===== src/rtl/serial_demux_deserializer_pkg.sv =====
// Shared width helper for the two-channel serial deserializer.
package serial_demux_deserializer_pkg;

  // Counter width for a WIDTH-bit word. It is never narrower than 1 bit, so WIDTH=2 still gets a usable counter.
  function automatic int cnt_w(input int width);
    return (width <= 2) ? 1 : $clog2(width);
  endfunction

endpackage


===== src/rtl/demux_1x1.sv =====
// 1-to-2 bit demultiplexer: key=0 steers data to out1, key=1 to out2, gated by enable.
module demux_1x1 (
  input  logic data,
  input  logic key,
  input  logic enable,
  output logic out1,
  output logic out2
);

  assign out1 = enable & ~key & data;
  assign out2 = enable &  key & data;

endmodule


===== src/rtl/serial_demux_deserializer_channel.sv =====
// One deserializer lane: LSB-first shift register, bit counter, and registered word/valid.
module serial_demux_deserializer_channel
  import serial_demux_deserializer_pkg::*;
#(
  parameter int WIDTH = 8,
  parameter int CW    = cnt_w(WIDTH)
) (
  input  logic             clock,
  input  logic             reset_n,
  input  logic             i_strobe,
  input  logic             i_bit,
  input  logic             i_flush,
  output logic [WIDTH-1:0] o_word,
  output logic             o_valid,
  output logic [CW-1:0]    o_count
);

  localparam logic [CW-1:0] LAST = CW'(WIDTH - 1);

  logic [WIDTH-1:0] r_shreg;
  logic [WIDTH-1:0] r_word;
  logic [CW-1:0]    r_cnt;
  logic             r_valid;

  always_ff @(posedge clock or negedge reset_n) begin
    if (!reset_n) begin
      r_shreg <= '0;
      r_word  <= '0;
      r_cnt   <= '0;
      r_valid <= 1'b0;
    end else begin
      r_valid <= 1'b0;
      // Flush wins over a coincident strobe; the completed word is left alone.
      if (i_flush) begin
        r_shreg <= '0;
        r_cnt   <= '0;
      end else if (i_strobe) begin
        if (r_cnt == LAST) begin
          r_word  <= {i_bit, r_shreg[WIDTH-1:1]};
          r_valid <= 1'b1;
          r_shreg <= '0;
          r_cnt   <= '0;
        end else begin
          r_shreg <= {i_bit, r_shreg[WIDTH-1:1]};
          r_cnt   <= r_cnt + CW'(1);
        end
      end
    end
  end

  assign o_word  = r_word;
  assign o_valid = r_valid;
  assign o_count = r_cnt;

endmodule


===== src/rtl/serial_demux_deserializer.sv =====
// Two-channel serial-to-parallel receiver. A demux_1x1 turns enable/key into per-channel strobes.
module serial_demux_deserializer
  import serial_demux_deserializer_pkg::*;
#(
  parameter int WIDTH = 8,
  parameter int CW    = cnt_w(WIDTH)
) (
  input  logic             clock,
  input  logic             reset_n,
  input  logic             data,
  input  logic             key,
  input  logic             enable,
  input  logic             flush,
  output logic [WIDTH-1:0] word1,
  output logic [WIDTH-1:0] word2,
  output logic             valid1,
  output logic             valid2,
  output logic [CW-1:0]    count1,
  output logic [CW-1:0]    count2
);

  logic w_strobe1;
  logic w_strobe2;

  // The demux data input is tied high, so its outputs act as pure strobes.
  // The bit value itself comes straight from the data input.
  demux_1x1 u_demux (
    .data   (1'b1),
    .key    (key),
    .enable (enable),
    .out1   (w_strobe1),
    .out2   (w_strobe2)
  );

  serial_demux_deserializer_channel #(.WIDTH(WIDTH), .CW(CW)) u_ch1 (
    .clock    (clock),
    .reset_n  (reset_n),
    .i_strobe (w_strobe1),
    .i_bit    (data),
    .i_flush  (flush),
    .o_word   (word1),
    .o_valid  (valid1),
    .o_count  (count1)
  );

  serial_demux_deserializer_channel #(.WIDTH(WIDTH), .CW(CW)) u_ch2 (
    .clock    (clock),
    .reset_n  (reset_n),
    .i_strobe (w_strobe2),
    .i_bit    (data),
    .i_flush  (flush),
    .o_word   (word2),
    .o_valid  (valid2),
    .o_count  (count2)
  );

endmodule


===== config.mk =====
export PLATFORM = ihp-sg13g2
export DESIGN_NAME = serial_demux_deserializer
export DESIGN_NICKNAME = d
export VERILOG_FILES = /design/src/rtl/serial_demux_deserializer_pkg.sv /design/src/rtl/demux_1x1.sv /design/src/rtl/serial_demux_deserializer_channel.sv /design/src/rtl/serial_demux_deserializer.sv
export SDC_FILE = /design/constraint.sdc
export NUM_CORES = 1
export LEC_CHECK = 0
export BUFFER_PORTS_ARGS = -buffer_cell sg13g2_buf_2
export CAP_MARGIN = 10
export CELL_PAD_IN_SITES_DETAIL_PLACEMENT = 1
export CELL_PAD_IN_SITES_GLOBAL_PLACEMENT = 2
export CORE_MARGIN = 20
export CORE_UTILIZATION = 25
export DETAILED_ROUTE_END_ITERATION = 10
export PLACE_DENSITY_LB_ADDON = 0.1
export SYNTH_ARGS = -nofsm -noshare
export SYNTH_HDL_FRONTEND = slang
export SYNTH_SLANG_ARGS = --single-unit

===== constraint.sdc =====
create_clock -name clock -period 0.9 [get_ports clock]
set_clock_uncertainty 0.2 [all_clocks]
set_input_delay 0 -clock clock [delete_from_list [all_inputs] [get_ports clock]]
set_output_delay 0 -clock clock [all_outputs]
set_load 0.05 [all_outputs]

### Word level (Yosys, flattened, before mapping)

Cells that the tools add are included.

* output and inout port bits: 24
* flip-flop bits (word level): 40
* word-level logic and storage cells: 38

* bitwise logic cells: 4
* $add $sub $neg: 2
* mux-type cells: 18
* equality and inequality tests: 2
* reductions and logical operators: 4

Operator list (count)
* 8-bit two-way mux: 6
* 3-bit two-way mux: 6
* 3-bit by 1-bit adder with 3-bit output (second input constant): 2
* 3-bit == test (second input constant): 2
* 1-bit two-way mux: 6
* 3-bit AND reduction: 2
* 2-bit nonzero test: 2
* 1-bit bitwise AND: 2
* 1-bit inverter: 2

### Depth between registers and ports, before layout

Gate-level depths: netlist of the first run.

* depth in word-level cells: 4
* depth in mapped cells: 6
* mapped depth without buffers: 3

### Hierarchy

From an unflattened synthesis of the first run, not the netlist that was laid out.

* cells, all modules: 130
* area total of the unflattened synthesis: 2817.8 µm²

By module, submodules not included
* serial_demux_deserializer_channel: area each 1391.6 µm², instances 2, cells each 63
* demux_1x1: area each 27.2 µm², instances 1, cells each 3
* serial_demux_deserializer: area each 7.3 µm², instances 1, cells each 1

### Worst setup path before layout of the first run

OpenSTA, ideal clock, no wires.

* kind: register -> register
* start point: register u_ch1.r_cnt[0] (netlist: u_ch1.o_count[0])
* end point: register u_ch1.r_word[0] (netlist: u_ch1.o_word[0])
* period minus slack after synthesis: 1.185 ns
* stages on the path, launching flop included: 5
* arrival time: 0.862 ns
* setup slack: -0.285 ns
* buffers on the path: 1
* library setup time: 0.123 ns
* required time: 0.577 ns
* path through: dfrbpq_1 -> nand3_1 -> nor3_2 -> buf_8 -> mux2_1

* cells in the longest elaborated chain, start to end: 2

Ends and longest elaborated chain
* start, declared: line serial_demux_deserializer_channel.sv:22 `logic [CW-1:0] r_cnt;`
* start signal, assigned: line serial_demux_deserializer_channel.sv:45 `r_cnt <= r_cnt + CW'(1);`
* 3-bit == test: line serial_demux_deserializer_channel.sv:38 `if (r_cnt == LAST) begin`
* 3-bit AND reduction (no source line)
* end signal, assigned: line serial_demux_deserializer_channel.sv:39 `r_word <= {i_bit, r_shreg[WIDTH-1:1]};`
* end, declared: line serial_demux_deserializer_channel.sv:21 `logic [WIDTH-1:0] r_word;`

Every way passes these cells.
A chain may end at the register's enable or synchronous reset.

### Worst setup path in the final report of the first run

* start point: register u_ch2.r_cnt[0] (netlist: u_ch2.o_count[0])
* end point: register u_ch2.r_word[7] (netlist: u_ch2.o_word[7])

* cells in the longest elaborated chain, start to end: 2

Ends and longest elaborated chain (line)
* start, declared: serial_demux_deserializer_channel.sv:22
* start signal, assigned: serial_demux_deserializer_channel.sv:45
* 3-bit == test: serial_demux_deserializer_channel.sv:38
* 3-bit AND reduction (no source line)
* end signal, assigned: serial_demux_deserializer_channel.sv:39
* end, declared: serial_demux_deserializer_channel.sv:21

Every way passes these cells.

==> results.txt, run 1 <==
final hold slack: -0.1268 ns
worst-margin pin slew: 0.1705 ns
syn nets: 136
Via density: 5.341
IO buf count: 29
starting density of the core: 26.34%
max incr delay on CP: 0.19 ns
CP Capture Type: register
DRT Metal2 WL: 3.011 mm
H-tree level count: 3
peak supply drop: 0.005692 V
first-pass GRT wire length: 8.604 mm
fin util: 35.04%
CP max FO: 8
final critical-path share of the clock period: 116.3%
Max Clk Rate: 0.9551 GHz
# IOs: 30
Switch Pwr: 0.0005315 W
Syn Inst Count: 130
clock latency on the worst-skew pair: 0.22 ns
Period minus WS final: 1.047 ns
Site Rows: 27
via count: 1127
DR DRC count: 0
fin worst setup slack: -0.1470 ns
final hold vios: 31
CP cell instances: nand3_1 > nor3_2 > buf_8 > mux2_1
# Taps: 0
total CTS buffers: 9
Crit Path Category: register to register
count of state elements after synthesis: 38
GR Overflow Total: 0
slowest stage cell, crit path: dfrbpq_2
Global Route Usage Sum: 3.700%
die area: 21690 um^2
Main synth FF type: dfrbpq_1
failing checks: negative hold slack, negative setup slack
Reg2Reg Capture Point: u_ch2.o_word[7]
Ys Warns: 1
Avg Inst Size Synth: 22.14 um^2
Yosys cell types: 21
Flop pwr share: 68.3%
TritonRoute pass-1 iters: 4
Gate power share: 6.6%
initial antenna violation count: 0
Setup WS pre-CTS: -0.1719 ns
n_diodes: 0
Top delay family on crit path: simple AND/OR/NAND/NOR gates
final setup fails: 33
commonest non-fill, non-tap cells in the layout: 32 x buf_2, 32 x dfrbpq_1, 24 x buf_1
Switching Fraction: 15.70%
Max-Cap Viols: 0
Cell Area, Synth: 2878 um^2
pin count of the biggest net entering global routing: 9
P_leak: 449.9 nW
final WL: 5.535 mm
CTS Buffer Depth: 2
flop-to-flop setup slack: -0.15 ns
Root Driver: buf_4
number of global-route vias before repair: 1248
mean routed wirelength per cell: 26.23 um
P_int: 0.002854 W
post-route ant nets: 0
max-fanout violation count: 0
fin nets: 212
Clock Sinks: 38
First DRT Iteration DRCs: 40
GPL Wtd Cong: 0.4958
DP HPWL: 3.961 mm
hold endpoint: u_ch1.o_valid
pins over their slew limit: 0
Clock power frac: 25.2%
CP arrival: 0.95 ns
fraction of layout cells with a size suffix above 1: 31.75%
Die Ht: 147.3 um
Hold Crit Class: input port to register
hold path depth: 4
slew margin rel.: 93.20%
area grow syn2layout: 33.04%
CP startpoint: u_ch2.o_count[0]
Core Area: 10920 um^2
status: finished, violations left
Reg-to-Reg Start: u_ch2.o_count[0]
Worst Path Required: 0.81 ns
clock-pin slew on the worst setup and hold paths: 0.05 ns
RSZ-0062 raised after global routing: yes
Worst setup SP type: register
WL Metal4: 19 um
hold_sp: enable
P per Cell Area: 884.5 nW/um^2
Metal3 Wirelength: 2.504 mm
FF-to-FF path depth: 4
CTS tree: done
setup TNS: -2.755 ns
sequential area share after synthesis: 64.69%
Die W: 147.3 um
Buf/Inv on CP: 1
worst register-to-register path, stage by stage, from the launching register on:
cell and delay, ns:
dfrbpq_2 0.19, nand3_1 0.11, nor3_2 0.14, buf_8 0.13
mux2_1 0.16
power by group through the flow:
| stage | Clock, W | Sequential [W] | Combinational [W] |
|---|---|---|---|
| floorplan | 0 | 0.00237 | 0.0000476 |
| global placement | 0 | 0.00234 | 0.000160 |
| detailed placement | 0 | 0.00234 | 0.000163 |
| CTS | 0.000889 | 0.00231 | 0.000196 |
| global route | 0.000958 | 0.00231 | 0.000240 |
| finish | 0.000852 | 0.00231 | 0.000223 |
registers in the layout (all words and copies together) (netlist names):
signal         flops
u_ch2.o_word       8
u_ch2.r_shreg      7
u_ch1.o_word       8
u_ch2.o_count      3
u_ch1.o_count      3
u_ch1.o_valid      1
u_ch1.r_shreg      7
u_ch2.o_valid      1
what timing repair did:
| action | CTS | global route |
|---|---|---|
| setup buffers | 5 | 2 |
| pin swaps | 7 | 8 |
| setup endpoints to repair | 36 | 40 |
| hold buffers | 6 | 1 |
| resized for setup | 8 | 12 |
| endpoints found under the hold margin | 43 | 20 |
final cells by class:
cell class	count	area (um^2)
Clock buffer	14	166.9
Clock inverter	2	10.89
Fill cell	761	7096
Inverter	14	78.02
Multi-Input combinational cell	71	829.2
Sequential cell	38	1872
Timing Repair Buffer	72	870.9
cell families (layout without fill, tap and decap cells):
| group | after synthesis | count (layout) | share of synthesized area [%] |
|---|---|---|---|
| multiplexers | 16 | 16 | 10.09 |
| AO/OA/AOI/OAI | 17 | 17 | 5.359 |
| XOR/XNOR | 5 | 5 | 2.522 |
| AND/OR/NAND/NOR | 33 | 33 | 10.59 |
| buffers and inverters | 21 | 102 | 6.747 |
| flip-flops | 38 | 38 | 64.69 |
Yosys cell counts (2+ instances only):
master     n  area [um^2]
a21oi_1    2        18.14
buf_4      2        29.03
buf_8      3        70.76
dfrbpq_1  38         1862
inv_1     13        70.76
mux2_1    16        290.3
nand2_1    9        65.32
nand3_1   11        99.79
nand4_1    2        21.77
nor2_1     5        36.29
nor3_2     2        32.66
o21ai_1   15        136.1
xor2_1     4        58.06
worst max path at each step:
stage,cells after the start,endpoint
2_1_floorplan,4,u_ch1.o_word[0]
3_3_place_gp,4,u_ch2.o_word[3]
3_5_place_dp,4,u_ch2.o_word[7]
4_1_cts,4,u_ch2.o_word[7]
5_1_grt,4,u_ch2.o_word[1]
6_report,4,u_ch2.o_word[7]
routing by layer:
metal	GRT usage, %	part of all wire (%)	vias to the layer above
Metal5	0	0	-
Metal4	0	0.34	0
Metal3	5.838	45	6
Metal2	9.394	54	495
Metal1	-	-	626
stage by stage:
stage / instance area [um^2] / total power, W / cells
2_1_floorplan: 2890 / 0.002414 / 130
3_3_place_gp: 3375 / 0.002500 / 184
3_5_place_dp: 3375 / 0.002504 / 184
4_1_cts: 3725 / 0.003395 / 210
5_1_grt: 3828 / 0.003506 / 211
6_report: 3828 / 0.003386 / 211
Note: power is estimated with default switching activity, not from simulation.
==> run 2, diff against run 1 <==
--- a/config.mk
+++ b/config.mk
@@ -12,6 +12,7 @@
 export CORE_MARGIN = 20
 export CORE_UTILIZATION = 25
 export DETAILED_ROUTE_END_ITERATION = 10
+export MAX_ROUTING_LAYER = Metal4
 export PLACE_DENSITY_LB_ADDON = 0.1
 export SYNTH_ARGS = -nofsm -noshare
 export SYNTH_HDL_FRONTEND = slang
==> results.txt, run 2 (synthesis results as in run 1) <==
GPL Wtd Cong: 0.6111 (+23%)
total chip power: 0.003384 W (about the same)
CTS Buffer Depth: 2 (unchanged)
pins over their slew limit: 0 (unchanged)
DRT Metal2 WL: 3.000 mm (-0.37%)
area grow syn2layout: 33.04% (unchanged)
final hold vios: 30 (-3.2%)
CP arrival: 0.95 ns (about the same)
first-pass GRT wire length: 8.604 mm (unchanged)
Root Driver: buf_4
Metal3 Wirelength: 2.486 mm (-0.72%)
final WL: 5.511 mm (-0.43%)
max-fanout violation count: 0 (unchanged)
Worst Path Required: 0.81 ns (about the same)
TritonRoute pass-1 iters: 4 (unchanged)
Max Clk Rate: 0.9576 GHz (+0.26%)
die area: 21690 um^2 (unchanged)
Cells after DPL: 184 (unchanged)
IO buf count: 29 (unchanged)
Max-Cap Viols: 0 (unchanged)
# IOs: 30 (unchanged)
CP Capture Type: register
DP HPWL: 3.961 mm (unchanged)
Final Instance Area: 3828 um^2 (unchanged)
GR Overflow Total: 0 (unchanged)
Die W: 147.3 um (unchanged)
Site Rows: 27 (unchanged)
Clock Sinks: 38 (unchanged)
Worst setup SP type: register
Setup WS pre-CTS: -0.1719 ns (unchanged)
clock latency on the worst-skew pair: 0.22 ns (about the same)
placed cell area: 3375 um^2 (unchanged)
clock-pin slew on the worst setup and hold paths: 0.05 ns (about the same)
pin count of the biggest net entering global routing: 9 (unchanged)
fin worst setup slack: -0.1443 ns (+0.002672 ns)
P per Cell Area: 884.0 nW/um^2 (about the same)
RSZ-0062 raised after global routing: yes
Crit Path Category: register to register
CP max FO: 8 (unchanged)
fraction of layout cells with a size suffix above 1: 31.75% (unchanged)
starting density of the core: 26.34% (unchanged)
initial antenna violation count: 0 (unchanged)
Core Area: 10920 um^2 (unchanged)
final std cells w/o fill: 211 (unchanged)
total CTS buffers: 9 (unchanged)
commonest non-fill, non-tap cells in the layout: 32 x buf_2, 32 x dfrbpq_1, 24 x buf_1
Global Route Usage Sum: 5.138% (+1.4 points)
slew margin rel.: 93.35% (+0.15 points)
final setup fails: 33 (unchanged)
uppermost routed layer: Metal4
Via density: 5.332 (-0.18%)
worst-margin pin slew: 0.1668 ns (-0.003668 ns)
n_diodes: 0 (unchanged)
final hold slack: -0.1266 ns (+0.0002140 ns)
post-route ant nets: 0 (unchanged)
Hold Crit Class: input port to register
number of global-route vias before repair: 1253 (+0.40%)
fin nets: 212 (unchanged)
P_leak: 449.9 nW (unchanged)
Die Ht: 147.3 um (unchanged)
via count: 1125 (-0.18%)
First DRT Iteration DRCs: 22 (-45%)
WL Metal4: 24 um (+26%)
mean routed wirelength per cell: 26.12 um (-0.43%)
# Taps: 0 (unchanged)
status: finished, violations left
CTS tree: done
H-tree level count: 3 (unchanged)
DR DRC count: 0 (unchanged)
peak supply drop: 0.005691 V (about the same)
Period minus WS final: 1.044 ns (-0.002672 ns)
failing checks: negative hold slack, negative setup slack
final critical-path share of the clock period: 116.0% (-0.30 points)
-- run 2: worst paths after layout --
check | from | cells after the start | slack [ns] | endpoint
max | u_ch2.o_count[0] | 4 | -0.14 | u_ch2.o_word[7]
min reg2reg | u_ch2.r_shreg[7] | 2 | 0.10 | u_ch2.r_shreg[7]
min | enable | 4 | -0.13 | u_ch1.o_valid
max in group asynchronous | reset_n | 3 | 0.08 | u_ch2.r_shreg[2]
max reg2reg | u_ch2.o_count[0] | 4 | -0.14 | u_ch2.o_word[7]
min in group asynchronous | reset_n | 2 | 0.18 | u_ch2.o_count[1]
-- run 2: final cells by class --
type                       count  area, um^2
clock buffer                  14       166.9
clock inverter                 2       10.89
fill                         761        7096
inverter                      14       78.02
multi-input combinational     71       829.2
sequential                    38        1872
timing repair buffer          72       870.9
-- run 2: metal layers --
metal	global-route usage, %	vias to the layer above
Metal2	9.352	492
Metal3	5.838	6
Metal4	0	0
Metal1	-	627
Metal5	-	-
-- run 2: through the flow --
stage               hold slack [ns]  setup TNS, ns  util (%)
floorplan                   -0.1030         -3.426         -
global placement            0.01973         -3.192     30.89
detailed placement          0.02535         -3.747     30.89
CTS                         -0.2167         -3.496     34.10
global route                -0.1215         -4.615     35.04
finish                      -0.1266         -2.722     35.04
-- run 2: critical path: stages (launching register included) --
cell and delay, ns:
dfrbpq_2 0.19, nand3_1 0.11, nor3_2 0.14, buf_8 0.13
mux2_1 0.16
-- run 2: what timing repair did --
item / CTS / global route
setup buffers: 5 / 2
hold buffers: 6 / 1
pin swaps: 7 / 8
resized for setup: 8 / 12
cloned: 0 / 0
endpoints found under the hold margin: 43 / 24
endpoints found under the setup margin: 36 / 40
-- run 2: report_power, final --
group	switching (W)	internal, W	total (W)
sequential	0.00000682	0.00230	0.00231
clock	0.000414	0.000436	0.000851
combinational	0.000108	0.000114	0.000223
total	0.000530	0.00285	0.00338
==> run 3, diff against run 2 <==
--- a/config.mk
+++ b/config.mk
@@ -14,6 +14,7 @@
 export DETAILED_ROUTE_END_ITERATION = 10
 export MAX_ROUTING_LAYER = Metal4
 export PLACE_DENSITY_LB_ADDON = 0.1
+export RECOVER_POWER = 50
 export SYNTH_ARGS = -nofsm -noshare
 export SYNTH_HDL_FRONTEND = slang
 export SYNTH_SLANG_ARGS = --single-unit
==> results.txt, run 3 (synthesis results as in run 1) <==
Worst Path Required: 0.81 ns (about the same)
CP Capture Type: register
H-tree level count: 3 (unchanged)
CTS tree: done
n_diodes: 0 (unchanged)
Buf/Inv on CP: 1 (unchanged)
Cells after DPL: 184 (unchanged)
P_leak: 451.2 nW (+0.27%)
final WL: 5.484 mm (-0.49%)
P per Cell Area: 891.9 nW/um^2 (+0.89%)
CP max FO: 8 (unchanged)
Via density: 5.318 (-0.27%)
DP HPWL: 3.961 mm (unchanged)
CP cell instances: nand3_1 > nor3_2 > buf_8 > mux2_1
IO buf count: 29 (unchanged)
clock-pin slew on the worst setup and hold paths: 0.05 ns (about the same)
DR DRC count: 0 (unchanged)
final std cells w/o fill: 211 (unchanged)
final hold vios: 30 (unchanged)
total CTS buffers: 9 (unchanged)
Max Clk Rate: 0.9591 GHz (+0.15%)
pins over their slew limit: 0 (unchanged)
DRT Metal2 WL: 2.981 mm (-0.63%)
Top delay family on crit path: simple AND/OR/NAND/NOR gates
RSZ-0062 raised after global routing: yes
TritonRoute pass-1 iters: 4 (unchanged)
Global Route Usage Sum: 5.138% (unchanged)
number of global-route vias before repair: 1253 (unchanged)
Die W: 147.3 um (unchanged)
flop-to-flop setup slack: -0.14 ns (about the same)
GR Overflow Total: 0 (unchanged)
Period minus WS final: 1.043 ns (-0.001610 ns)
CP arrival: 0.95 ns (about the same)
Site Rows: 27 (unchanged)
pin count of the biggest net entering global routing: 9 (unchanged)
Die Ht: 147.3 um (unchanged)
# Taps: 0 (unchanged)
clock latency on the worst-skew pair: 0.22 ns (about the same)
starting density of the core: 26.34% (unchanged)
final setup fails: 54 (+64%)
FF+latch area: 1872 um^2 (unchanged)
GPL Wtd Cong: 0.6111 (unchanged)
initial antenna violation count: 0 (unchanged)
WL Metal4: 24 um (unchanged)
setup TNS: -4.068 ns (-1.346 ns)
max-fanout violation count: 0 (unchanged)
status: finished, violations left
fin util: 34.71% (-0.33 points)
Crit Path Category: register to register
Max-Cap Viols: 0 (unchanged)
slowest stage cell, crit path: dfrbpq_2
Worst setup SP type: register
fin worst setup slack: -0.1427 ns (+0.001610 ns)
post-route ant nets: 0 (unchanged)
most common cell after layout, fill and taps aside: buf_1
CTS Buffer Depth: 2 (unchanged)
Metal3 Wirelength: 2.479 mm (-0.28%)
final critical-path share of the clock period: 115.9% (-0.18 points)
Core Area: 10920 um^2 (unchanged)
mean routed wirelength per cell: 25.99 um (-0.49%)
max incr delay on CP: 0.19 ns (about the same)
commonest non-fill, non-tap cells in the layout: 36 x buf_1, 32 x dfrbpq_1, 21 x buf_2
peak supply drop: 0.005353 V (-5.9%)
first-pass GRT wire length: 8.604 mm (unchanged)
die area: 21690 um^2 (unchanged)
# IOs: 30 (unchanged)
worst-margin pin slew: 0.2249 ns (+0.05807 ns)
fraction of layout cells with a size suffix above 1: 26.07% (-5.7 points)
Clock Sinks: 38 (unchanged)
via count: 1122 (-0.27%)
area grow syn2layout: 31.78%
Hold Crit Class: input port to register
area of the multi-input gates: 829.2 um^2 (unchanged)
fin nets: 212 (unchanged)
failing checks: negative hold slack, negative setup slack
slew margin rel.: 91.03% (-2.3 points)
final hold slack: -0.1297 ns (-0.003051 ns)
Fill cells: 762 (+0.13%)
Root Driver: buf_4
First DRT Iteration DRCs: 23 (+4.5%)
[run 3: changes by cell type in the layout (fill, tap and decap cells not counted)]
cell / delta
buf_1: +12
buf_2: -11
buf_8: -1
[run 3: worst paths after layout]
path / startpoint / end / depth (start not counted)
worst max-delay path: u_ch2.o_count[0] / u_ch2.o_word[7] / 4
worst min-delay path: enable / u_ch1.o_valid / 4
worst max register to register: u_ch2.o_count[0] / u_ch2.o_word[7] / 4
worst min register to register: u_ch2.r_shreg[7] / u_ch2.r_shreg[7] / 2
max in group asynchronous: reset_n / u_ch1.o_word[3] / 4
min in group asynchronous: reset_n / u_ch2.o_count[1] / 2
[run 3: layout make-up]
class / count / share of cell area, %
multi-input combinational: 71 / 21.87
timing repair buffer: 72 / 22.01
sequential: 38 / 49.38
clock inverter: 2 / 0.2871
clock buffer: 14 / 4.402
inverter: 14 / 2.057
[run 3: metal layers]
layer	share of wire [%]	global-route usage (%)	vias to the layer above
Metal1	-	-	626
Metal3	45	5.838	6
Metal4	0.44	0	0
Metal2	54	9.352	490
Metal5	0	-	-
[run 3: tightest hold or removal path: cells and delay by family]
kind | cells | cell delay, ns
simple gates | 2 | 0.09
buf+inv | 2 | 0.17
[run 3: metrics by stage]
stage	cell area [um^2]	power [W]	setup slack, ns
2_1_floorplan	2890	0.002414	-0.1816
3_3_place_gp	3375	0.002500	-0.1471
3_5_place_dp	3375	0.002504	-0.1719
4_1_cts	3725	0.003395	-0.1601
5_1_grt	3792	0.003501	-0.1937
6_report	3792	0.003382	-0.1427
[run 3: repair_timing]
| item | 4_1_cts | 5_1_grt |
|---|---|---|
| hold endpoints to repair | 43 | 24 |
| gates resized for setup | 8 | 12 |
| hold buffers | 6 | 1 |
| setup buffers | 5 | 2 |
| endpoints found under the setup margin | 36 | 40 |
| pin swaps | 7 | 8 |
[run 3: where the power goes]
group | switching, W | internal, W | total [W]
sequential | 0.00000683 | 0.00230 | 0.00231
combinational | 0.000108 | 0.000110 | 0.000218
clock | 0.000417 | 0.000436 | 0.000853
total | 0.000532 | 0.00285 | 0.00338
